The PDK used here is ASAP7 with modified .lib files: the timing, capacitance and power values were changed, while the .lef, .gds and wire RC files are unchanged. All results below are for the modified .lib, and differ from what the original PDK gives.

[config.mk]
export PLATFORM = asap7
export DESIGN_NAME = if_prefetch_queue
export DESIGN_NICKNAME = d
export VERILOG_FILES = /design/src/rtl/if_prefetch_queue.sv
export SDC_FILE = /design/constraint.sdc
export NUM_CORES = 1
export LEC_CHECK = 0
export BUFFER_PORTS_ARGS = -buffer_cell BUFx2_ASAP7_75t_R
export CORE_ASPECT_RATIO = 1.4
export CORE_MARGIN = 1.2
export CORE_UTILIZATION = 55
export CORNER = TC
export CTS_BUF_LIST = BUFx8_ASAP7_75t_R
export DETAILED_ROUTE_END_ITERATION = 8
export GPL_TIMING_DRIVEN = 0
export MAX_ROUTING_LAYER = M5
export PLACE_DENSITY_LB_ADDON = 0.1
export SYNTH_ARGS = -nofsm -noshare
export SYNTH_HDL_FRONTEND = slang
export SYNTH_SLANG_ARGS = --single-unit
export TC_NLDM_LIB_FILES = /design/modified/asap7sc7p5t_AO_RVT_TT_nldm_211120.lib /design/modified/asap7sc7p5t_INVBUF_RVT_TT_nldm_220122.lib /design/modified/asap7sc7p5t_OA_RVT_TT_nldm_211120.lib /design/modified/asap7sc7p5t_SIMPLE_RVT_TT_nldm_211120.lib /design/modified/asap7sc7p5t_SEQ_RVT_TT_nldm_220123.lib
[constraint.sdc]
# times in ps, capacitances in fF
create_clock -name clk -period 560 [get_ports clk]
set_clock_uncertainty 20 [all_clocks]
set_input_delay 168 -clock clk [delete_from_list [all_inputs] [get_ports clk]]
set_output_delay 168 -clock clk [all_outputs]
set_load 2 [all_outputs]
[src/rtl/if_prefetch_queue.sv]
// Instruction-fetch prefetch queue: issues sequential fetches, buffers in-order responses, flushes on redirect.
// Optional misaligned-redirect trap entry enabled by defining IF_PREFETCH_MISALIGN_TRAP_EN.
module if_prefetch_queue #(
  parameter int          DEPTH           = 4,
  parameter int          MAX_OUTSTANDING = 2,
  parameter logic [31:0] RESET_PC        = 32'h0000_0000
) (
  input  logic        clk,
  input  logic        rst,
  input  logic        redirect,
  input  logic [31:0] redirect_pc,
  output logic        imem_req,
  output logic [31:0] imem_addr,
  input  logic        imem_ready,
  input  logic        imem_rvalid,
  input  logic [31:0] imem_rdata,
  output logic        inst_valid,
  input  logic        inst_ready,
  output logic [31:0] inst_data,
  output logic [31:0] inst_pc,
  output logic [31:0] inst_pc_plus_4
`ifdef IF_PREFETCH_MISALIGN_TRAP_EN
  ,
  output logic        inst_fault
`endif
);

  localparam int          PTR_W  = (DEPTH > 1) ? $clog2(DEPTH) : 1;
  localparam int          CNT_W  = $clog2(DEPTH + 1);
  localparam int          OUT_W  = $clog2(MAX_OUTSTANDING + 1);
  localparam logic [31:0] NOP    = 32'h0000_0013;
  localparam logic [31:0] DEPTH_U = DEPTH;
  localparam logic [31:0] MAXO_U  = MAX_OUTSTANDING;

  logic [31:0]      r_fetch_pc;
  logic [31:0]      r_resp_pc;
  logic [CNT_W-1:0] r_count;
  logic [OUT_W-1:0] r_outstanding;
  logic [OUT_W-1:0] r_drop_cnt;
  logic [PTR_W-1:0] r_rd_ptr;
  logic [PTR_W-1:0] r_wr_ptr;
  logic [31:0]      r_pc_mem   [DEPTH];
  logic [31:0]      r_data_mem [DEPTH];

  logic [31:0]      w_target;
  logic [31:0]      w_inflight;
  logic             w_halt;
  logic             w_accept;
  logic             w_resp;
  logic             w_drop;
  logic             w_push_resp;
  logic             w_push_trap;
  logic             w_push;
  logic             w_pop;
  logic [31:0]      w_push_pc;
  logic [31:0]      w_push_data;
  logic [31:0]      w_trap_pc;
  logic [CNT_W-1:0] w_count_next;
  logic [OUT_W-1:0] w_outstanding_next;

  // Low address bits are always discarded for the fetch target; a misaligned
  // target is reported separately by the trap logic when that is enabled.
  assign w_target   = {redirect_pc[31:2], redirect_pc[1:0] & 2'b00};
  assign w_inflight = 32'(r_count) + 32'(r_outstanding);

  assign imem_req  = !rst && !redirect && !w_halt &&
                     (w_inflight < DEPTH_U) && (32'(r_outstanding) < MAXO_U);
  assign imem_addr = r_fetch_pc;
  assign w_accept  = imem_req && imem_ready;

  // A response with nothing outstanding is a leftover from before reset.
  assign w_resp      = imem_rvalid && (r_outstanding != '0);
  assign w_drop      = w_resp && (r_drop_cnt != '0);
  assign w_push_resp = w_resp && !rst && !redirect && (r_drop_cnt == '0);
  assign w_push      = w_push_resp || w_push_trap;
  assign w_push_pc   = w_push_trap ? w_trap_pc : r_resp_pc;
  assign w_push_data = w_push_trap ? NOP : imem_rdata;

  assign inst_valid     = (r_count != '0) && !redirect;
  assign w_pop          = inst_valid && inst_ready;
  assign inst_data      = (r_count != '0) ? r_data_mem[r_rd_ptr] : NOP;
  assign inst_pc        = (r_count != '0) ? r_pc_mem[r_rd_ptr] : 32'h0000_0000;
  assign inst_pc_plus_4 = inst_pc + 32'd4;

  always_comb begin
    w_count_next = r_count;
    if (w_push && !w_pop)
      w_count_next = r_count + CNT_W'(1);
    else if (!w_push && w_pop)
      w_count_next = r_count - CNT_W'(1);
  end

  always_comb begin
    w_outstanding_next = r_outstanding;
    if (w_accept && !w_resp)
      w_outstanding_next = r_outstanding + OUT_W'(1);
    else if (!w_accept && w_resp)
      w_outstanding_next = r_outstanding - OUT_W'(1);
  end

  always_ff @(posedge clk) begin
    if (rst) begin
      r_fetch_pc    <= RESET_PC;
      r_resp_pc     <= RESET_PC;
      r_count       <= '0;
      r_outstanding <= '0;
      r_drop_cnt    <= '0;
      r_rd_ptr      <= '0;
      r_wr_ptr      <= '0;
    end else begin
      r_outstanding <= w_outstanding_next;
      if (redirect) begin
        // Everything still in flight after this cycle belongs to the old path.
        r_fetch_pc <= w_target;
        r_resp_pc  <= w_target;
        r_count    <= '0;
        r_rd_ptr   <= '0;
        r_wr_ptr   <= '0;
        r_drop_cnt <= w_outstanding_next;
      end else begin
        if (w_accept)
          r_fetch_pc <= r_fetch_pc + 32'd4;
        if (w_push_resp)
          r_resp_pc <= r_resp_pc + 32'd4;
        if (w_drop)
          r_drop_cnt <= r_drop_cnt - OUT_W'(1);
        r_count <= w_count_next;
        if (w_push)
          r_wr_ptr <= r_wr_ptr + PTR_W'(1);
        if (w_pop)
          r_rd_ptr <= r_rd_ptr + PTR_W'(1);
      end
    end
  end

  always_ff @(posedge clk) begin
    if (w_push) begin
      r_pc_mem[r_wr_ptr]   <= w_push_pc;
      r_data_mem[r_wr_ptr] <= w_push_data;
    end
  end

`ifdef IF_PREFETCH_MISALIGN_TRAP_EN
  logic        r_halt;
  logic        r_trap_pending;
  logic [31:0] r_trap_pc;
  logic        r_fault_mem [DEPTH];

  assign w_halt      = r_halt;
  assign w_push_trap = r_trap_pending && !rst && !redirect;
  assign w_trap_pc   = r_trap_pc;
  assign inst_fault  = (r_count != '0) && r_fault_mem[r_rd_ptr];

  // A misaligned target parks the fetcher until the next redirect.
  always_ff @(posedge clk) begin
    if (rst) begin
      r_halt         <= 1'b0;
      r_trap_pending <= 1'b0;
      r_trap_pc      <= '0;
    end else if (redirect) begin
      r_halt         <= (redirect_pc[1:0] != 2'b00);
      r_trap_pending <= (redirect_pc[1:0] != 2'b00);
      r_trap_pc      <= redirect_pc;
    end else if (w_push_trap) begin
      r_trap_pending <= 1'b0;
    end
  end

  always_ff @(posedge clk) begin
    if (w_push)
      r_fault_mem[r_wr_ptr] <= w_push_trap;
  end
`else
  assign w_halt      = 1'b0;
  assign w_push_trap = 1'b0;
  assign w_trap_pc   = 32'h0000_0000;
`endif

endmodule

[asap7_excerpts/config.mk]
# From asap7/config.mk (excerpt)
# The design's config.mk overrides what is set with ?=.
export DONT_USE_CELLS          = *x1p*_ASAP7* *xp*_ASAP7*
export DONT_USE_CELLS          += SDF* ICG*
export MIN_ROUTING_LAYER       ?= M2
export MIN_CLK_ROUTING_LAYER   ?= M4
export MAX_ROUTING_LAYER       ?= M7
[asap7_excerpts/tech.lef]
# From asap7/lef/asap7_tech_1x_201209.lef (excerpt)
LAYER M2
  TYPE ROUTING ;
  DIRECTION HORIZONTAL ;
  WIDTH 0.018 ;
  PITCH 0.045 0.036 ;
END M2
LAYER M3
  TYPE ROUTING ;
  DIRECTION VERTICAL ;
  PITCH 0.036 ;
  WIDTH 0.018 ;
END M3
LAYER M4
  TYPE ROUTING ;
  DIRECTION HORIZONTAL ;
  PITCH 0.048 ;
  WIDTH 0.024 ;
END M4
LAYER M5
  TYPE ROUTING ;
  DIRECTION VERTICAL ;
  PITCH 0.048 ;
  WIDTH 0.024 ;
END M5
LAYER M6
  TYPE ROUTING ;
  DIRECTION HORIZONTAL ;
  PITCH 0.064 ;
  WIDTH 0.032 ;
END M6
LAYER M7
  TYPE ROUTING ;
  DIRECTION VERTICAL ;
  PITCH 0.064 ;
  WIDTH 0.032 ;
  TYPE ROUTING ;
  DIRECTION VERTICAL ;
END M7
# From asap7/lef/asap7sc7p5t_28_R_1x_220121a.lef (excerpt)
SITE asap7sc7p5t
  CLASS CORE ;
  SIZE 0.054 BY 0.270 ;
END asap7sc7p5t
[asap7_excerpts/setRC.tcl]
# From asap7/setRC.tcl (excerpt)
# kohm/um and fF/um, for estimates until the routed wires are extracted.
set_layer_rc -layer M2 -resistance 4.62311E-02 -capacitance 1.84542E-01
set_layer_rc -layer M3 -resistance 3.63251E-02 -capacitance 1.53955E-01
set_layer_rc -layer M4 -resistance 2.03083E-02 -capacitance 1.89434E-01
set_layer_rc -layer M5 -resistance 1.93005E-02 -capacitance 1.71593E-01
set_layer_rc -layer M6 -resistance 1.18619E-02 -capacitance 1.76146E-01
set_layer_rc -layer M7 -resistance 1.25311E-02 -capacitance 1.47030E-01
set_wire_rc -signal -resistance 3.23151E-02 -capacitance 1.73323E-01
set_wire_rc -clock -resistance 5.13971E-02 -capacitance 1.44549E-01
[asap7_excerpts/modified/cells.lib]
/* modified .lib: these are not the original PDK's values */
/* Excerpt of the modified library that the flow read. Cells: for some kinds of gate, the type with
   the most total area after synthesis of the first run. Some cells of the worst setup path after
   synthesis of the first run are included. Some of that path's arcs have their delay table, with
   only the index points near the path's slews and loads. Of an arc's conditions, only those that
   set its delay on the path are kept. The other tables are samples, cut to their first index
   points. All files have the units and conditions of the first. Everything else is left out. */
/* /design/modified/asap7sc7p5t_AO_RVT_TT_nldm_211120.lib (modified) */
library (asap7sc7p5t_AO_RVT_TT_nldm_211120) {
  delay_model : table_lookup;
  capacitive_load_unit (1,ff);
  leakage_power_unit : "1pW";
  time_unit : "1ps";
  voltage_unit : "1V";
  input_threshold_pct_fall : 50;
  input_threshold_pct_rise : 50;
  nom_voltage : 0.7;
  output_threshold_pct_fall : 50;
  output_threshold_pct_rise : 50;
  slew_lower_threshold_pct_fall : 10;
  slew_lower_threshold_pct_rise : 10;
  slew_upper_threshold_pct_fall : 90;
  slew_upper_threshold_pct_rise : 90;
  lu_table_template (delay_template_7x7_x1) {
    variable_1 : input_net_transition;
    variable_2 : total_output_net_capacitance;
  }
  cell (AO211x2_ASAP7_75t_R) {
    area : 0.23328;
    pin (Y) {
      direction : output;
      function : "(A1 * A2) + (B) + (C)";
      timing () {
        related_pin : "A2";
        timing_sense : positive_unate;
        timing_type : combinational;
        cell_fall (delay_template_7x7_x1) {
          index_1 ("5, 10, 20, 40");
          index_2 ("1.44, 2.88");
          values ( \
            "26.5821, 30.4232", \
            "28.0178, 31.8658", \
            "30.447, 34.2888", \
            "34.4012, 38.3047" \
          );
        }
      }
    }
    pin (A1) {
      direction : input;
      capacitance : 0.696582;
    }
    pin (A2) {
      direction : input;
      capacitance : 0.65634;
    }
    pin (B) {
      direction : input;
      capacitance : 0.631503;
    }
    pin (C) {
      direction : input;
      capacitance : 0.662099;
    }
  }
  cell (AO21x1_ASAP7_75t_R) {
    area : 0.08748;
    leakage_power () {
      value : 93.4264;
    }
    pin (Y) {
      direction : output;
      function : "(A1 * A2) + (B)";
    }
    pin (A1) {
      direction : input;
      capacitance : 0.428139;
    }
    pin (A2) {
      direction : input;
      capacitance : 0.438915;
    }
    pin (B) {
      direction : input;
      capacitance : 0.439467;
    }
  }
}
/* /design/modified/asap7sc7p5t_INVBUF_RVT_TT_nldm_220122.lib (modified) */
library (asap7sc7p5t_INVBUF_RVT_TT_nldm_211120) {
  lu_table_template (delay_template_7x7_x1) {
    variable_1 : input_net_transition;
    variable_2 : total_output_net_capacitance;
  }
  power_lut_template (power_template_7x7_x1) {
    variable_1 : input_transition_time;
    variable_2 : total_output_net_capacitance;
  }
  cell (BUFx2_ASAP7_75t_R) {
    area : 0.0729;
    leakage_power () {
      value : 167.804;
    }
    pin (Y) {
      direction : output;
      function : "A";
      timing () {
        related_pin : "A";
        timing_sense : positive_unate;
        timing_type : combinational;
        cell_fall (delay_template_7x7_x1) {
          index_1 ("10, 20");
          index_2 ("2.88, 5.76");
          values ( \
            "17.1863, 21.0812", \
            "19.8461, 23.6915" \
          );
        }
      }
      internal_power () {
        related_pin : "A";
        rise_power (power_template_7x7_x1) {
          index_1 ("5, 10, 20");
          index_2 ("1.44, 2.88");
          values ( \
            "0.269379, 0.282261", \
            "0.263729, 0.275542", \
            "0.25197, 0.25951" \
          );
        }
      }
    }
    pin (A) {
      direction : input;
      capacitance : 0.571679;
    }
  }
  cell (INVx1_ASAP7_75t_R) {
    area : 0.04374;
    leakage_power () {
      value : 55.7631;
    }
    pin (Y) {
      direction : output;
      function : "!A";
    }
    pin (A) {
      direction : input;
      capacitance : 0.477345;
    }
  }
  cell (INVx2_ASAP7_75t_R) {
    area : 0.05832;
    pin (Y) {
      direction : output;
      function : "!A";
      timing () {
        related_pin : "A";
        timing_sense : negative_unate;
        timing_type : combinational;
        cell_fall (delay_template_7x7_x1) {
          index_1 ("20, 40, 80");
          index_2 ("2.88, 5.76");
          values ( \
            "10.2521, 14.3043", \
            "13.647, 19.1429", \
            "18.0958, 25.786" \
          );
        }
      }
    }
    pin (A) {
      direction : input;
      capacitance : 0.918464;
    }
  }
}
/* /design/modified/asap7sc7p5t_OA_RVT_TT_nldm_211120.lib (modified) */
library (asap7sc7p5t_OA_RVT_TT_nldm_211120) {
  lu_table_template (delay_template_7x7_x1) {
    variable_1 : input_net_transition;
    variable_2 : total_output_net_capacitance;
  }
  cell (OA21x2_ASAP7_75t_R) {
    area : 0.10206;
    leakage_power () {
      value : 147.592;
    }
    pin (Y) {
      direction : output;
      function : "(A1 * B) + (A2 * B)";
    }
    pin (A1) {
      direction : input;
      capacitance : 0.404919;
    }
    pin (A2) {
      direction : input;
      capacitance : 0.42697;
    }
    pin (B) {
      direction : input;
      capacitance : 0.418037;
    }
  }
  cell (OA22x2_ASAP7_75t_R) {
    area : 0.1458;
    pin (Y) {
      direction : output;
      function : "(A1 * B1) + (A1 * B2) + (A2 * B1) + (A2 * B2)";
      timing () {
        related_pin : "B1";
        timing_sense : positive_unate;
        timing_type : combinational;
        when : "(A1 * !A2 * !B2)";
        cell_rise (delay_template_7x7_x1) {
          index_1 ("10, 20");
          index_2 ("1.44, 2.88, 5.76");
          values ( \
            "23.6487, 27.34, 33.7613", \
            "26.0565, 29.7391, 36.119" \
          );
        }
      }
    }
    pin (A1) {
      direction : input;
      capacitance : 0.399482;
    }
    pin (A2) {
      direction : input;
      capacitance : 0.42768;
    }
    pin (B1) {
      direction : input;
      capacitance : 0.365111;
    }
    pin (B2) {
      direction : input;
      capacitance : 0.404901;
    }
  }
}
/* /design/modified/asap7sc7p5t_SIMPLE_RVT_TT_nldm_211120.lib (modified) */
library (asap7sc7p5t_SIMPLE_RVT_TT_nldm_211120) {
  lu_table_template (delay_template_7x7_x1) {
    variable_1 : input_net_transition;
    variable_2 : total_output_net_capacitance;
  }
  power_lut_template (power_template_7x7_x1) {
    variable_1 : input_transition_time;
    variable_2 : total_output_net_capacitance;
  }
  cell (AND2x2_ASAP7_75t_R) {
    area : 0.08748;
    leakage_power () {
      value : 185.735;
    }
    pin (Y) {
      direction : output;
      function : "(A * B)";
    }
    pin (A) {
      direction : input;
      capacitance : 0.401161;
    }
    pin (B) {
      direction : input;
      capacitance : 0.436847;
    }
  }
  cell (AND4x1_ASAP7_75t_R) {
    area : 0.10206;
    pin (Y) {
      direction : output;
      function : "(A * B * C * D)";
      timing () {
        related_pin : "C";
        timing_sense : positive_unate;
        timing_type : combinational;
        cell_rise (delay_template_7x7_x1) {
          index_1 ("10, 20, 40");
          index_2 ("0.72, 1.44");
          values ( \
            "22.6118, 25.7236", \
            "23.9797, 27.0896", \
            "26.4862, 29.6254" \
          );
        }
      }
    }
    pin (A) {
      direction : input;
      capacitance : 0.493535;
    }
    pin (B) {
      direction : input;
      capacitance : 0.458592;
    }
    pin (C) {
      direction : input;
      capacitance : 0.455922;
    }
    pin (D) {
      direction : input;
      capacitance : 0.471257;
    }
  }
  cell (NAND2x1_ASAP7_75t_R) {
    area : 0.08748;
    leakage_power () {
      value : 120.431;
    }
    pin (Y) {
      direction : output;
      function : "(!A) + (!B)";
      timing () {
        related_pin : "A";
        timing_sense : negative_unate;
        timing_type : combinational;
        cell_rise (delay_template_7x7_x1) {
          index_1 ("5, 10, 20");
          index_2 ("0.72, 1.44, 2.88");
          values ( \
            "7.8866, 10.1394, 14.5333", \
            "9.1903, 11.517, 15.8963", \
            "11.9705, 14.2534, 18.687" \
          );
        }
      }
      internal_power () {
        related_pin : "B";
        rise_power (power_template_7x7_x1) {
          index_1 ("5, 10");
          index_2 ("0.72, 1.44, 2.88");
          values ( \
            "0.246247, 0.256042, 0.263976", \
            "0.236559, 0.244234, 0.253111" \
          );
        }
      }
    }
    pin (A) {
      direction : input;
      capacitance : 0.92087;
    }
    pin (B) {
      direction : input;
      capacitance : 0.921008;
    }
  }
  cell (NOR2x1_ASAP7_75t_R) {
    area : 0.08748;
    leakage_power () {
      value : 59.0852;
    }
    pin (Y) {
      direction : output;
      function : "(!A * !B)";
      timing () {
        related_pin : "A";
        timing_sense : negative_unate;
        timing_type : combinational;
        cell_rise (delay_template_7x7_x1) {
          index_1 ("5, 10, 20");
          index_2 ("0.72, 1.44");
          values ( \
            "12.8197, 16.695", \
            "14.8966, 18.8025", \
            "18.1941, 22.5404" \
          );
        }
      }
    }
    pin (A) {
      direction : input;
      capacitance : 0.831129;
    }
    pin (B) {
      direction : input;
      capacitance : 0.844259;
    }
  }
  cell (OR3x1_ASAP7_75t_R) {
    area : 0.08748;
    leakage_power () {
      value : 99.7744;
    }
    pin (Y) {
      direction : output;
      function : "(A) + (B) + (C)";
      timing () {
        related_pin : "A";
        timing_sense : positive_unate;
        timing_type : combinational;
        cell_rise (delay_template_7x7_x1) {
          index_1 ("5, 10");
          index_2 ("0.72, 1.44, 2.88");
          values ( \
            "15.5665, 19.147, 25.9514", \
            "17.5271, 21.1008, 27.916" \
          );
        }
      }
    }
    pin (A) {
      direction : input;
      capacitance : 0.63883;
    }
    pin (B) {
      direction : input;
      capacitance : 0.597307;
    }
    pin (C) {
      direction : input;
      capacitance : 0.597616;
    }
  }
  cell (TIELOx1_ASAP7_75t_R) {
    area : 0.04374;
    leakage_power () {
      value : 1.67215;
    }
    pin (L) {
      direction : output;
      function : "0";
    }
  }
  cell (XNOR2x2_ASAP7_75t_R) {
    area : 0.16038;
    leakage_power () {
      value : 208.153;
    }
    pin (Y) {
      direction : output;
      function : "(A * B) + (!A * !B)";
      timing () {
        related_pin : "A";
        timing_sense : positive_unate;
        timing_type : combinational;
        when : "B";
        cell_rise (delay_template_7x7_x1) {
          index_1 ("5, 10");
          index_2 ("1.44, 2.88");
          values ( \
            "18.5456, 21.6754", \
            "19.5234, 22.6529" \
          );
        }
      }
    }
    pin (A) {
      direction : input;
      capacitance : 0.758671;
    }
    pin (B) {
      direction : input;
      capacitance : 0.733471;
    }
  }
}
/* /design/modified/asap7sc7p5t_SEQ_RVT_TT_nldm_220123.lib (modified) */
library (asap7sc7p5t_SEQ_RVT_TT_nldm_220123) {
  lu_table_template (delay_template_7x7) {
    variable_1 : input_net_transition;
    variable_2 : total_output_net_capacitance;
  }
  power_lut_template (passive_power_template_7x1) {
    variable_1 : input_transition_time;
  }
  cell (DFFHQNx1_ASAP7_75t_R) {
    area : 0.2916;
    leakage_power () {
      value : 236.629;
    }
    pin (QN) {
      direction : output;
      function : "IQN";
      timing () {
        related_pin : "CLK";
        timing_sense : non_unate;
        timing_type : rising_edge;
        cell_rise (delay_template_7x7) {
          index_1 ("5, 10");
          index_2 ("0.72, 1.44");
          values ( \
            "63.7644, 70.3916", \
            "66.1114, 72.746" \
          );
        }
      }
    }
    pin (CLK) {
      direction : input;
      capacitance : 0.375041;
      internal_power () {
        when : "(!D * !QN)";
        fall_power (passive_power_template_7x1) {
          index_1 ("5, 10");
          values ( \
            "0.476285, 0.473436" \
          );
        }
      }
    }
    pin (D) {
      direction : input;
      capacitance : 0.441469;
    }
    ff (IQN,IQNN) {
      clocked_on : "CLK";
      next_state : "!D";
    }
  }
}
Results with the modified .lib:
Yosys cells after proc, flatten, opt, wreduce, memory -nomap -nowiden
Memory sizes are Yosys's and may differ from the RTL's. A register that Yosys moved wholly into a read port is not among the register bits.
Index checks and enable logic that the tools add are counted.
{ "op_classes": {"add_sub_neg": 11, "order_cmp": 2, "muxes": 18, "n_reduce_logical": 30} }
{ "ops": {"columns": ["operator", "n"], "rows": [
  ["2-to-1 mux 32 bit", 6],
  ["adder 32 x 3 -> 32 bit (second input constant)", 3],
  ["2-to-1 mux 2 bit", 8],
  ["logical AND 1 bit", 15],
  ["nonzero test 2 bit", 6],
  ["adder 2 x 1 -> 2 bit (second input constant)", 3],
  ["zero test 1 bit", 6],
  ["2-to-1 mux 3 bit", 2],
  ["adder 3 x 2 -> 4 bit", 1],
  ["less-than comparator 4 x 3 -> 1 bit (second input constant)", 1],
  ["subtractor 2 x 1 -> 2 bit (second input constant)", 2],
  ["adder 3 x 1 -> 3 bit (second input constant)", 1],
  ["nonzero test 3 bit", 1],
  ["subtractor 3 x 1 -> 3 bit (second input constant)", 1],
  ["zero test 2 bit", 1],
  ["less-than comparator 2 bit (second input constant)", 1],
  ["2-to-1 mux 1 bit", 2],
  ["OR reduction 2 bit", 1]
]} }
{ "word_totals": {"regBits": 75, "mem_bits_rw": 256, "in_bits": 70, "output_inout_bits": 130, "word_cells": 72, "n_memories": 2} }
{ "mem_list": {"columns": ["name", "words", "word_bits", "rd", "rd_clocked_by_memory_dff", "wr", "line", "text"], "rows": [
  ["r_data_mem", 4, 32, 1, 1, 1, "43", "logic [31:0] r_data_mem [DEPTH];"],
  ["r_pc_mem", 4, 32, 1, 1, 1, "42", "logic [31:0] r_pc_mem [DEPTH];"]
]} }

Longest topological paths before layout
Gate-level depths: netlist of the first run.
{ "logic_depth": {"word_depth": 10, "ltp_mapped": 12, "ltp_nobuf": 7} }

Least setup slack after synthesis of the first run
No wires, ideal clock.
{ "synth_timing": {"path_kind": "register to output", "startpoint": "reg (tool-made name)", "endpoint": "out inst_pc_plus_4[27]", "arrival_ps": 331.6, "t_required_ps": 372.0, "path_slack_ps": 40.4, "stages_incl_launch_ff": 13, "n_path_buf": 5, "path_cell_list": "DFFHQNx1 -> BUFx2 -> BUFx2 -> INVx2 -> BUFx2 -> AO211x2 -> AOI22x1 -> AND5x1 -> AND4x1 -> BUFx2 -> AND4x1 -> OA22x2 -> BUFx2"} }
{ "synth_lines": {"columns": ["element", "line", "text"], "rows": [
  ["end: declaration", "21", "output logic [31:0] inst_pc_plus_4"]
]} }

The excerpt's cells in the synthesized netlist of the first run
{ "synth_cells_by_type": {"columns": ["cell_type", "n", "area_um2"], "rows": [
  ["DFFHQNx1", 321, 93.604],
  ["BUFx2", 271, 19.756],
  ["NAND2x1", 200, 17.496],
  ["AND2x2", 183, 16.009],
  ["AO21x1", 173, 15.134],
  ["OA21x2", 147, 15.003],
  ["NOR2x1", 112, 9.798],
  ["INVx1", 159, 6.955],
  ["OR3x1", 48, 4.199],
  ["XNOR2x2", 23, 3.689],
  ["AO211x2", 10, 2.333],
  ["AND4x1", 13, 1.327],
  ["OA22x2", 3, 0.437],
  ["INVx2", 1, 0.058],
  ["TIELOx1", 1, 0.044],
  ["other types (18)", 371, 42.384],
  ["total", 2036, 248.224]
]} }

Worst setup path after synthesis of the first run, arc by arc
No wires, ideal clock.
{ "synth_path_start": {"path_kind": "register to output", "launch_clock_arrival_ps": 0.0} }
{ "synth_path_arcs": {"columns": ["cell_type", "pins", "edge_in_out", "input_transition_ps", "fanout", "load_cap_fF", "cell_delay_ps", "out_arrival_ps"], "rows": [
  ["DFFHQNx1", "CLK->QN", "rise->rise", 0.0, 1, 0.57, 60.1, 60.1],
  ["BUFx2", "A->Y", "rise->rise", 22.4, 9, 5.54, 23.5, 83.5],
  ["BUFx2", "A->Y", "rise->rise", 20.8, 10, 8.77, 28.0, 111.5],
  ["INVx2", "A->Y", "rise->fall", 31.0, 7, 4.11, 14.2, 125.7],
  ["BUFx2", "A->Y", "fall->fall", 16.1, 10, 5.64, 22.5, 148.2],
  ["AO211x2", "A2->Y", "fall->fall", 17.3, 2, 1.64, 30.3, 178.5],
  ["AOI22x1", "B1->Y", "fall->rise", 12.9, 2, 0.88, 17.1, 195.6],
  ["AND5x1", "E->Y", "rise->rise", 21.0, 1, 0.46, 31.3, 226.8],
  ["AND4x1", "B->Y", "rise->rise", 11.6, 1, 0.57, 21.4, 248.3],
  ["BUFx2", "A->Y", "rise->rise", 10.0, 7, 5.18, 20.1, 268.3],
  ["AND4x1", "C->Y", "rise->rise", 19.6, 2, 1.24, 26.2, 294.5],
  ["OA22x2", "B1->Y", "rise->rise", 14.7, 1, 0.57, 22.5, 317.0],
  ["BUFx2", "A->Y", "rise->rise", 8.6, 1, 2.00, 14.6, 331.6]
]} }
{ "synth_path_end": {"arrival_ps": 331.6, "t_required_ps": 372.0, "path_slack_ps": 40.4} }

Results with the modified .lib:
==> qor.yml, run 1 <==
run_status:
  status: "finished, violations left"
  violations: "negative setup slack"
critical_path:
  crit_arrival_ps: 407
  cp_data_required_time_ps: 372
  criticalPathCategory: "register to output port"
  crit_end: "inst_pc_plus_4[26]"
  cp-start-kind: "register"
  reg2reg_slack_ps: 24
  endpoint_kind: "output port"
  crit_path_max_fanout: 10
  ff2ff_path_depth: 8
  r2r_start: "r_resp_pc[6]"
  cp_common_cell: "BUFx3"
  critPathSlowestCell: "DFFHQNx1"
  path_cells: "BUFx3 -> BUFx6f -> INVx3 -> BUFx4f -> AO211x2 -> AOI22x1 -> AND5x1 -> AND4x1 -> BUFx3 -> AND4x1 -> BUFx3 -> AOI21x1 -> BUFx3"
  max_stage_delay_ps: 67
  timing.rr.end: "r_resp_pc[31]"
place:
  portBuffers: 191
  placed_cells: 2416
  place.gp.congestion: 0.634
  dpl.hpwl_mm: 4.70
timing:
  hold_ws_ps: 46.7
  rsz0062_at_grt: "yes"
  final_max_slew_viol_count: 0
  max_slew_margin_pct: 65.2
  fin_ws_ps: -35.0
  hold_viol: 0
  fin_crit_sh_pct: 106
  timing.fmax_mhz: 1680
  setup_viol: 33
  min_period_ps: 595
  tightestPinTransition_ps: 111
synth:
  syn_area_um2: 248
  async_flop_share_pct: 0
  synthCells: 2036
  synth_seq_cells: 321
  yosys_warnings: 1
  synth_cell_types: 33
  avgSynthCellArea_um2: 0.122
  yosysTopAreaCellShare_pct: 37.7
  ys.flop_type: "DFFHQNx1"
  ys_top_cells_by_area: "DFFHQNx1 (38%), BUFx2 (8.0%), NAND2x1 (7.0%)"
  yosys.area.top_type: "DFFHQNx1"
  yosysMostFrequentCell: "DFFHQNx1"
  yosys-top-cells-count: "DFFHQNx1 (321), BUFx2 (271), NAND2x1 (200)"
  synth-seq-area-share_pct: 37.7
grt:
  grt_pass1_vias: 17100
  grt_pass1_wl_mm: 9.14
  overflow: 0
  grt_start_max_net_pins: 15
  track_usage_pct: 16.7
layout:
  area_growth_pct: 16.4
  nNetsFinal: 2379
  antenna_cells: 0
  final_cells: 2512
  drive_gt1_share_pct: 46.9
drt:
  wl_m3_mm: 3.46
  avgViaCountPerCell: 7.36
  drtAntennaViolNets: 0
  wl_per_cell_um: 2.51
  totalWireLength_mm: 6.31
  m4_wirelength_um: 475
  drtIter0Drc: 318
  num_vias: 18500
  wl_m2_mm: 2.14
  dr.pass1.iters: 4
  drc: 0
job:
  cap_violations: 0
clocking:
  root_buffer: "BUFx8"
  htreeDepth: 1
  cts_hold_buffers: 0
  cts_max_path_buffers: 3
  cts_inserted_buffers: 31
  clkSlewWorstSetupHoldPaths_ps: 12
  worstSkewPairLatency_ps: 64
  cts.sinks: 321
  cts_tree: "done"
worst_hold_path:
  hold_path.startpoint: "r_pc_mem[0][22]"
  hold_class: "register to register"
die:
  die_y_um: 27.5
  core_um2: 444
  rows: 92
  ios: 200
  initial_core_util_pct: 55.9
  die_width_um: 20.4
  dieArea_um2: 560
pwr:
  vdd_drop_max_uv: 2590
  leakagePower_nw: 353
  power_density_nw_per_um2: 6000
[kinds of logic after synthesis]
group / count (synthesis) / share of synthesized area [%]
flip-flops: 321 / 37.7
other: 1 / 0.0176
AND/OR/NAND/NOR: 649 / 23.3
XOR/XNOR: 35 / 2.26
buffers and inverters: 434 / 10.9
AO/OA/AOI/OAI: 596 / 25.8
[per-stage QoR]
stage | cell area [um^2] | TNS, ps | util, % | power [mW] | worst slack [ps]
detailed placement | 268 | -110 | 60.3 | 1.16 | -27.5
global placement | 268 | -104 | 60.3 | 1.16 | -26.3
finish | 289 | -518 | 65.1 | 1.73 | -35.0
floorplan | 248 | 0 | - | 1.10 | 40.4
global route | 289 | -1035 | 65.1 | 1.77 | -43.4
CTS | 280 | -447 | 63.0 | 1.73 | -32.9
[per-layer routing]
metal | up-vias | share of wire (%) | GRT usage (%)
M4 | 152 | 7.5 | 1.85
M7 | - | 0 | -
M3 | 1021 | 55 | 30.1
M5 | 0 | 3.7 | 3.45
M6 | 0 | 0 | -
M1 | 7197 | - | -
M2 | 10100 | 34 | 25.9
[worst min-delay path by stage]
stage | slack [ps] | to | cells past startpoint
after global placement | 45 | r_pc_mem[1][19] | 1
after global routing | 49 | r_pc_mem[1][17] | 1
final | 47 | r_pc_mem[0][22] | 1
after detailed placement | 46 | r_pc_mem[0][22] | 1
after floorplan | 44 | r_pc_mem[0][17] | 1
after CTS | 47 | r_pc_mem[0][19] | 1
[final cells by class]
| type | instances | area, um^2 |
|---|---|---|
| inverters | 160 | 7.07 |
| plain buffers | 247 | 22.6 |
| repair buffers | 262 | 24.4 |
| clock buffers | 38 | 6.65 |
| flip-flops and latches | 321 | 93.6 |
| fillers | 2479 | 155 |
| clock inverters | 14 | 0.744 |
| multi-input cells | 1280 | 128 |
| well taps | 184 | 5.37 |
| tie cells | 6 | 0.262 |
[where the power goes]
part           internal, mW  switching, mW  total [mW]
Clock                 0.360          0.208       0.568
Combinational         0.298          0.128       0.426
Sequential            0.681         0.0592       0.741
Total                  1.34          0.395        1.73
[worst max-delay path, delay by kind of cell (launching register included)]
family | cells | cell delay (ps)
flops | 1 | 67
simple gates | 3 | 88
buf+inv | 7 | 120
compound gates | 3 | 59
[state kept, by name (all words and copies together) (netlist names), named ones only]
signal	count
imem_addr	30
r_wr_ptr	2
r_outstanding	2
r_data_mem	128
r_drop_cnt	2
r_rd_ptr	2
r_resp_pc	30
r_pc_mem	120
r_count	3
[repair_timing]
item                                    CTS  global route
resized for setup                       110           137
setup buffers                            22            34
endpoints found under the setup margin   61            56
gates cloned                              1            15
pin swaps                                25            49
[cells in the final DEF (no fill, tap or decap), types with 6 or more instances in the layout]
master	count
AO21x2	7
OA211x2	113
XNOR2x2	23
NOR2x1	111
AND4x1	13
BUFx2	354
AO21x1	166
OR5x1	11
OR2x2	28
NAND2x1	195
XOR2x2	12
OR4x1	15
INVx1	165
AO32x1	24
BUFx12f	33
BUFx8	38
OAI21x1	26
TIELOx1	6
OR3x1	48
AOI21x1	88
BUFx6f	29
AND2x2	182
DFFHQNx1	321
AND3x1	30
OA21x2	147
BUFx3	88
AO211x2	10
Power figures use the tool's default switching activity.
==> run 2: changes to the inputs <==
SKIP_LAST_GASP = 1   (was not set)
Results with the modified .lib:
==> run 2 against run 1 <==
The flow still finishes with violations (negative setup slack). Combinational power shrank 2%. Cell count is 0.80% lower. Total power fell by 0.51%. Sequential cell count unchanged. Hold slack about the same. Non-clock buffer count is 20 lower. Core utilization fell by 1.9 points. Largest cell class unchanged.
==> qor.yml, run 2 (same netlist as run 1, synthesis figures left out) <==
run_status:
  status: "finished, violations left"
  violations: "negative setup slack"
die:
  initial_core_util_pct: 55.9
  rows: 92
  die_y_um: 27.5
  ios: 200
  dieArea_um2: 560
  core_um2: 444
  die_width_um: 20.4
place:
  postPlaceCellArea_um2: 268
  portBuffers: 191
  placed_cells: 2416
  dpl.hpwl_mm: 4.70
  pre_cts_ws_ps: -27.5
  place.gp.congestion: 0.634
critical_path:
  cp_common_cell: "BUFx3"
  ff2ff_path_depth: 8
  timing.rr.end: "r_resp_pc[31]"
  endpoint_kind: "output port"
  criticalPathCategory: "register to output port"
  reg2reg_slack_ps: 24
  path_cells: "BUFx3 -> BUFx6f -> OR3x1 -> OA211x2 -> NOR2x2 -> AND2x4 -> AND4x1 -> BUFx3 -> AND4x1 -> BUFx3 -> AOI21x1 -> BUFx3"
  cp-start-kind: "register"
  cp_data_required_time_ps: 372
  critPathSlowestCell: "DFFHQNx1"
  crit_arrival_ps: 405
  r2r_start: "r_resp_pc[6]"
  crit_path_max_fanout: 10
  max_stage_delay_ps: 65
drt:
  num_vias: 18200
  drc: 0
  drtAntennaViolNets: 0
  wl_per_cell_um: 2.45
  dr.pass1.iters: 4
  avgViaCountPerCell: 7.32
  drtIter0Drc: 322
  totalWireLength_mm: 6.11
layout:
  final_common_cell: "BUFx2"
  multiInputGateArea_um2: 128
  area_growth_pct: 13.0
  top_register: "r_data_mem"
  design_area_um2: 280
  nNetsFinal: 2359
  antenna_cells: 0
  register_area_um2: 93.6
  final_cells: 2492
  final_cell_mix: "BUFx2 (405), DFFHQNx1 (321), NAND2x1 (196), AND2x2 (181), AO21x1 (168)"
  drive_gt1_share_pct: 46.2
  top_regs: "r_data_mem x128, r_pc_mem x120"
  fillers: 2561
  largest_reg_flops: 128
clocking:
  worstSkewPairLatency_ps: 63
  clkSlewWorstSetupHoldPaths_ps: 12
  cts_hold_buffers: 0
  cts_tree: "done"
  htreeDepth: 1
  cts.sinks: 321
  cts_inserted_buffers: 31
  cts_max_path_buffers: 3
  root_buffer: "BUFx8"
timing:
  hold_viol: 0
  rsz0062_at_grt: "yes"
  tightestPinTransition_ps: 112
  min_period_ps: 593
  final_max_slew_viol_count: 0
  timing.fmax_mhz: 1690
  fin_crit_sh_pct: 106
  max_slew_margin_pct: 65.0
  finalSetupTns_ps: -432
  setup_viol: 20
  fin_ws_ps: -32.6
worst_hold_path:
  hold_class: "register to register"
  whs_path_depth: 1
  hold_path.startpoint: "r_pc_mem[0][22]"
  min_to: "r_pc_mem[0][22]"
pwr:
  power_density_nw_per_um2: 6150
  power_mw: 1.73
  leakagePower_nw: 318
  vdd_drop_max_uv: 2610
grt:
  overflow: 0
  track_usage_pct: 16.7
  grt_start_max_net_pins: 15
  grt_pass1_wl_mm: 9.14
  grt_pass1_vias: 17100
job:
  cap_violations: 0
==> run 2: worst max-delay path by stage <==
stage	from	to	depth (start not counted)
6_report	register	inst_pc_plus_4[26]	12
5_1_grt	register	inst_pc_plus_4[26]	13
3_3_place_gp	register	inst_pc_plus_4[27]	12
3_5_place_dp	register	inst_pc_plus_4[27]	12
2_1_floorplan	register	inst_pc_plus_4[27]	12
4_1_cts	register	inst_pc_plus_4[27]	12
==> run 2: what timing repair did <==
action,4_1_cts,5_1_grt
resized for setup,97,22
endpoints found under the setup margin,61,57
setup buffers,22,7
pin swaps,24,13
cloned,1,1
==> run 2: layer usage <==
layer / wire (um) / vias up / global-route usage (%)
M7: 0 / - / -
M4: 462 / 160 / 1.86
M6: 0 / 0 / -
M2: 2100 / 9967 / 25.9
M1: - / 7158 / -
M3: 3320 / 955 / 30.1
M5: 227 / 0 / 3.45
==> run 2: stage by stage <==
step	hold WS (ps)	util, %
after detailed placement	46.3	60.3
after global placement	45.4	60.3
final	46.7	63.2
after global routing	48.8	63.2
after CTS	47.1	62.9
after floorplan	43.9	-
==> run 2: layout make-up <==
class	count	share of cell area [%]
Sequential cell	321	33.4
Clock buffer	38	2.37
Tap cell	184	1.91
Buffer	267	7.61
Multi-Input combinational cell	1280	45.7
Tie cell	6	0.0936
Clock inverter	14	0.265
Timing Repair Buffer	222	6.18
Inverter	160	2.52
==> run 2: worst max-delay path: cells and delay by family, from the launching register on <==
kind	cells	cell delay, ps
AND/OR/NAND/NOR	5	128
buffers and inverters	5	90
flip-flops	1	65
AO/OA/AOI/OAI	2	46
==> run 2: power by group <==
group / switching (mW) / internal, mW / leakage [nW] / total (mW)
logic: 0.126 / 0.292 / 234 / 0.418
registers: 0.0590 / 0.681 / 72.7 / 0.741
clock network: 0.207 / 0.360 / 11.8 / 0.567
==> run 3: changes to the inputs <==
SETUP_SLACK_MARGIN = 2.0   (was not set)
Results with the modified .lib:
==> run 3 against run 2 <==
The run still ends with negative setup slack unresolved. Maximum frequency down 0.14%. Critical path depth unchanged. Routed wire length about the same. Global-route usage unchanged. Core utilization down 0.14 points. Clock power about the same. Die area unchanged. Sequential power about the same. Sequential share of layout area up 0.075 points. Cell count down 0.16%. Sequential cell count unchanged. Combinational power about the same. Largest cell class unchanged. Largest power group unchanged.
==> qor.yml, run 3 (same netlist as run 1, synthesis figures left out) <==
run_status:
  status: "finished, violations left"
  violations: "negative setup slack"
critical_path:
  r2r_start: "r_resp_pc[6]"
  cp_data_required_time_ps: 372
  max_stage_delay_ps: 73
  endpoint_kind: "output port"
  crit_arrival_ps: 405
  ff2ff_path_depth: 8
  cp-start-kind: "register"
  criticalPathCategory: "register to output port"
  path_cells: "BUFx3 -> BUFx6f -> BUFx12f -> BUFx12f -> AO211x2 -> AOI22x1 -> AND5x1 -> AND4x1 -> BUFx3 -> AND4x1 -> OA22x2 -> BUFx3"
  crit_buf_inv: 6
  critPathTopFamily: "buffers and inverters"
  cp_common_cell: "BUFx3"
  timing.rr.end: "r_resp_pc[31]"
  crit_path_max_fanout: 10
  critPathSlowestCell: "DFFHQNx1"
  reg2reg_slack_ps: 23
layout:
  fillers: 2563
  final_util_pct: 63.0
  area_growth_pct: 12.7
  nNetsFinal: 2355
  final_common_cell: "BUFx2"
  top_regs: "r_data_mem x128, r_pc_mem x120"
  top_register: "r_data_mem"
  multiInputGateArea_um2: 128
  register_area_um2: 93.6
  final_cell_mix: "BUFx2 (409), DFFHQNx1 (321), NAND2x1 (196), AND2x2 (182), AO21x1 (169)"
  drive_gt1_share_pct: 46.1
  antenna_cells: 0
  largest_reg_flops: 128
place:
  portBuffers: 191
  pre_cts_ws_ps: -27.5
  dpl.hpwl_mm: 4.70
  place.gp.congestion: 0.634
worst_hold_path:
  hold_path.startpoint: "r_pc_mem[0][22]"
  min_to: "r_pc_mem[0][22]"
  whs_path_depth: 1
  hold_class: "register to register"
timing:
  tightestPinTransition_ps: 112
  setup_viol: 52
  hold_viol: 0
  fin_ws_ps: -33.4
  final_max_slew_viol_count: 0
  min_period_ps: 593
  timing.fmax_mhz: 1690
  rsz0062_at_grt: "yes"
  max_slew_margin_pct: 65.1
  hold_ws_ps: 46.7
  fin_crit_sh_pct: 106
drt:
  num_vias: 18300
  wl_per_cell_um: 2.45
  totalWireLength_mm: 6.10
  dr.pass1.iters: 4
  avgViaCountPerCell: 7.34
  drtIter0Drc: 329
  drc: 0
  drtAntennaViolNets: 0
clocking:
  htreeDepth: 1
  cts_tree: "done"
  cts.sinks: 321
  worstSkewPairLatency_ps: 63
  clkSlewWorstSetupHoldPaths_ps: 12
  cts_max_path_buffers: 3
  root_buffer: "BUFx8"
  cts_inserted_buffers: 31
  cts_hold_buffers: 0
die:
  initial_core_util_pct: 55.9
  ios: 200
  die_y_um: 27.5
  die_width_um: 20.4
  rows: 92
  dieArea_um2: 560
  core_um2: 444
grt:
  grt_pass1_vias: 17100
  overflow: 0
  track_usage_pct: 16.7
  grt_start_max_net_pins: 15
  grt_pass1_wl_mm: 9.14
pwr:
  vdd_drop_max_uv: 2590
  leakagePower_nw: 316
  power_density_nw_per_um2: 6160
  power_mw: 1.72
job:
  cap_violations: 0
## run 3: changes by cell type in the layout (fill, tap and decap cells not counted), sizes merged
cell,before,now
BUF,527,523
## run 3: where the power goes
group	internal [mW]	switching (mW)	total [mW]
clock	0.360	0.207	0.567
combinational	0.291	0.126	0.417
sequential	0.681	0.0591	0.741
total	1.33	0.392	1.72
## run 3: cell type report
class | instances | area share, %
Buffer | 268 | 7.57
Inverter | 160 | 2.53
Tie cell | 6 | 0.0938
Timing Repair Buffer | 217 | 6.01
Sequential cell | 321 | 33.4
Clock inverter | 14 | 0.266
Clock buffer | 38 | 2.38
Tap cell | 184 | 1.92
Multi-Input combinational cell | 1280 | 45.8
## run 3: repair_timing
action                                  4_1_cts  5_1_grt
pin swaps                                    24       11
gates cloned                                  1        0
setup buffers                                22        3
resized for setup                            97        7
endpoints found under the setup margin       62       57
## run 3: through the flow
stage,cells,cell area [um^2],TNS (ps)
2_1_floorplan,2041,248,0
3_3_place_gp,2416,268,-104
3_5_place_dp,2416,268,-110
4_1_cts,2487,279,-667
5_1_grt,2488,280,-1328
6_report,2488,280,-625
## run 3: layer usage
metal / part of all wire [%] / wire length [um] / vias to the layer above / global-route usage (%)
M1: - / - / 7150 / -
M6: 0 / 0 / 0 / -
M7: 0 / 0 / - / -
M2: 35 / 2110 / 9960 / 25.9
M5: 3.9 / 235 / 0 / 3.45
M3: 54 / 3300 / 989 / 30.1
M4: 7.5 / 456 / 165 / 1.86
## run 3: worst max-delay path by stage
stage	start	endpoint	slack (ps)	cells past startpoint
finish	register	inst_pc_plus_4[27]	-33	12
global route	register	inst_pc_plus_4[26]	-46	13
CTS	register	inst_pc_plus_4[27]	-33	12
detailed placement	register	inst_pc_plus_4[27]	-28	12
global placement	register	inst_pc_plus_4[27]	-26	12
floorplan	register	inst_pc_plus_4[27]	40	12
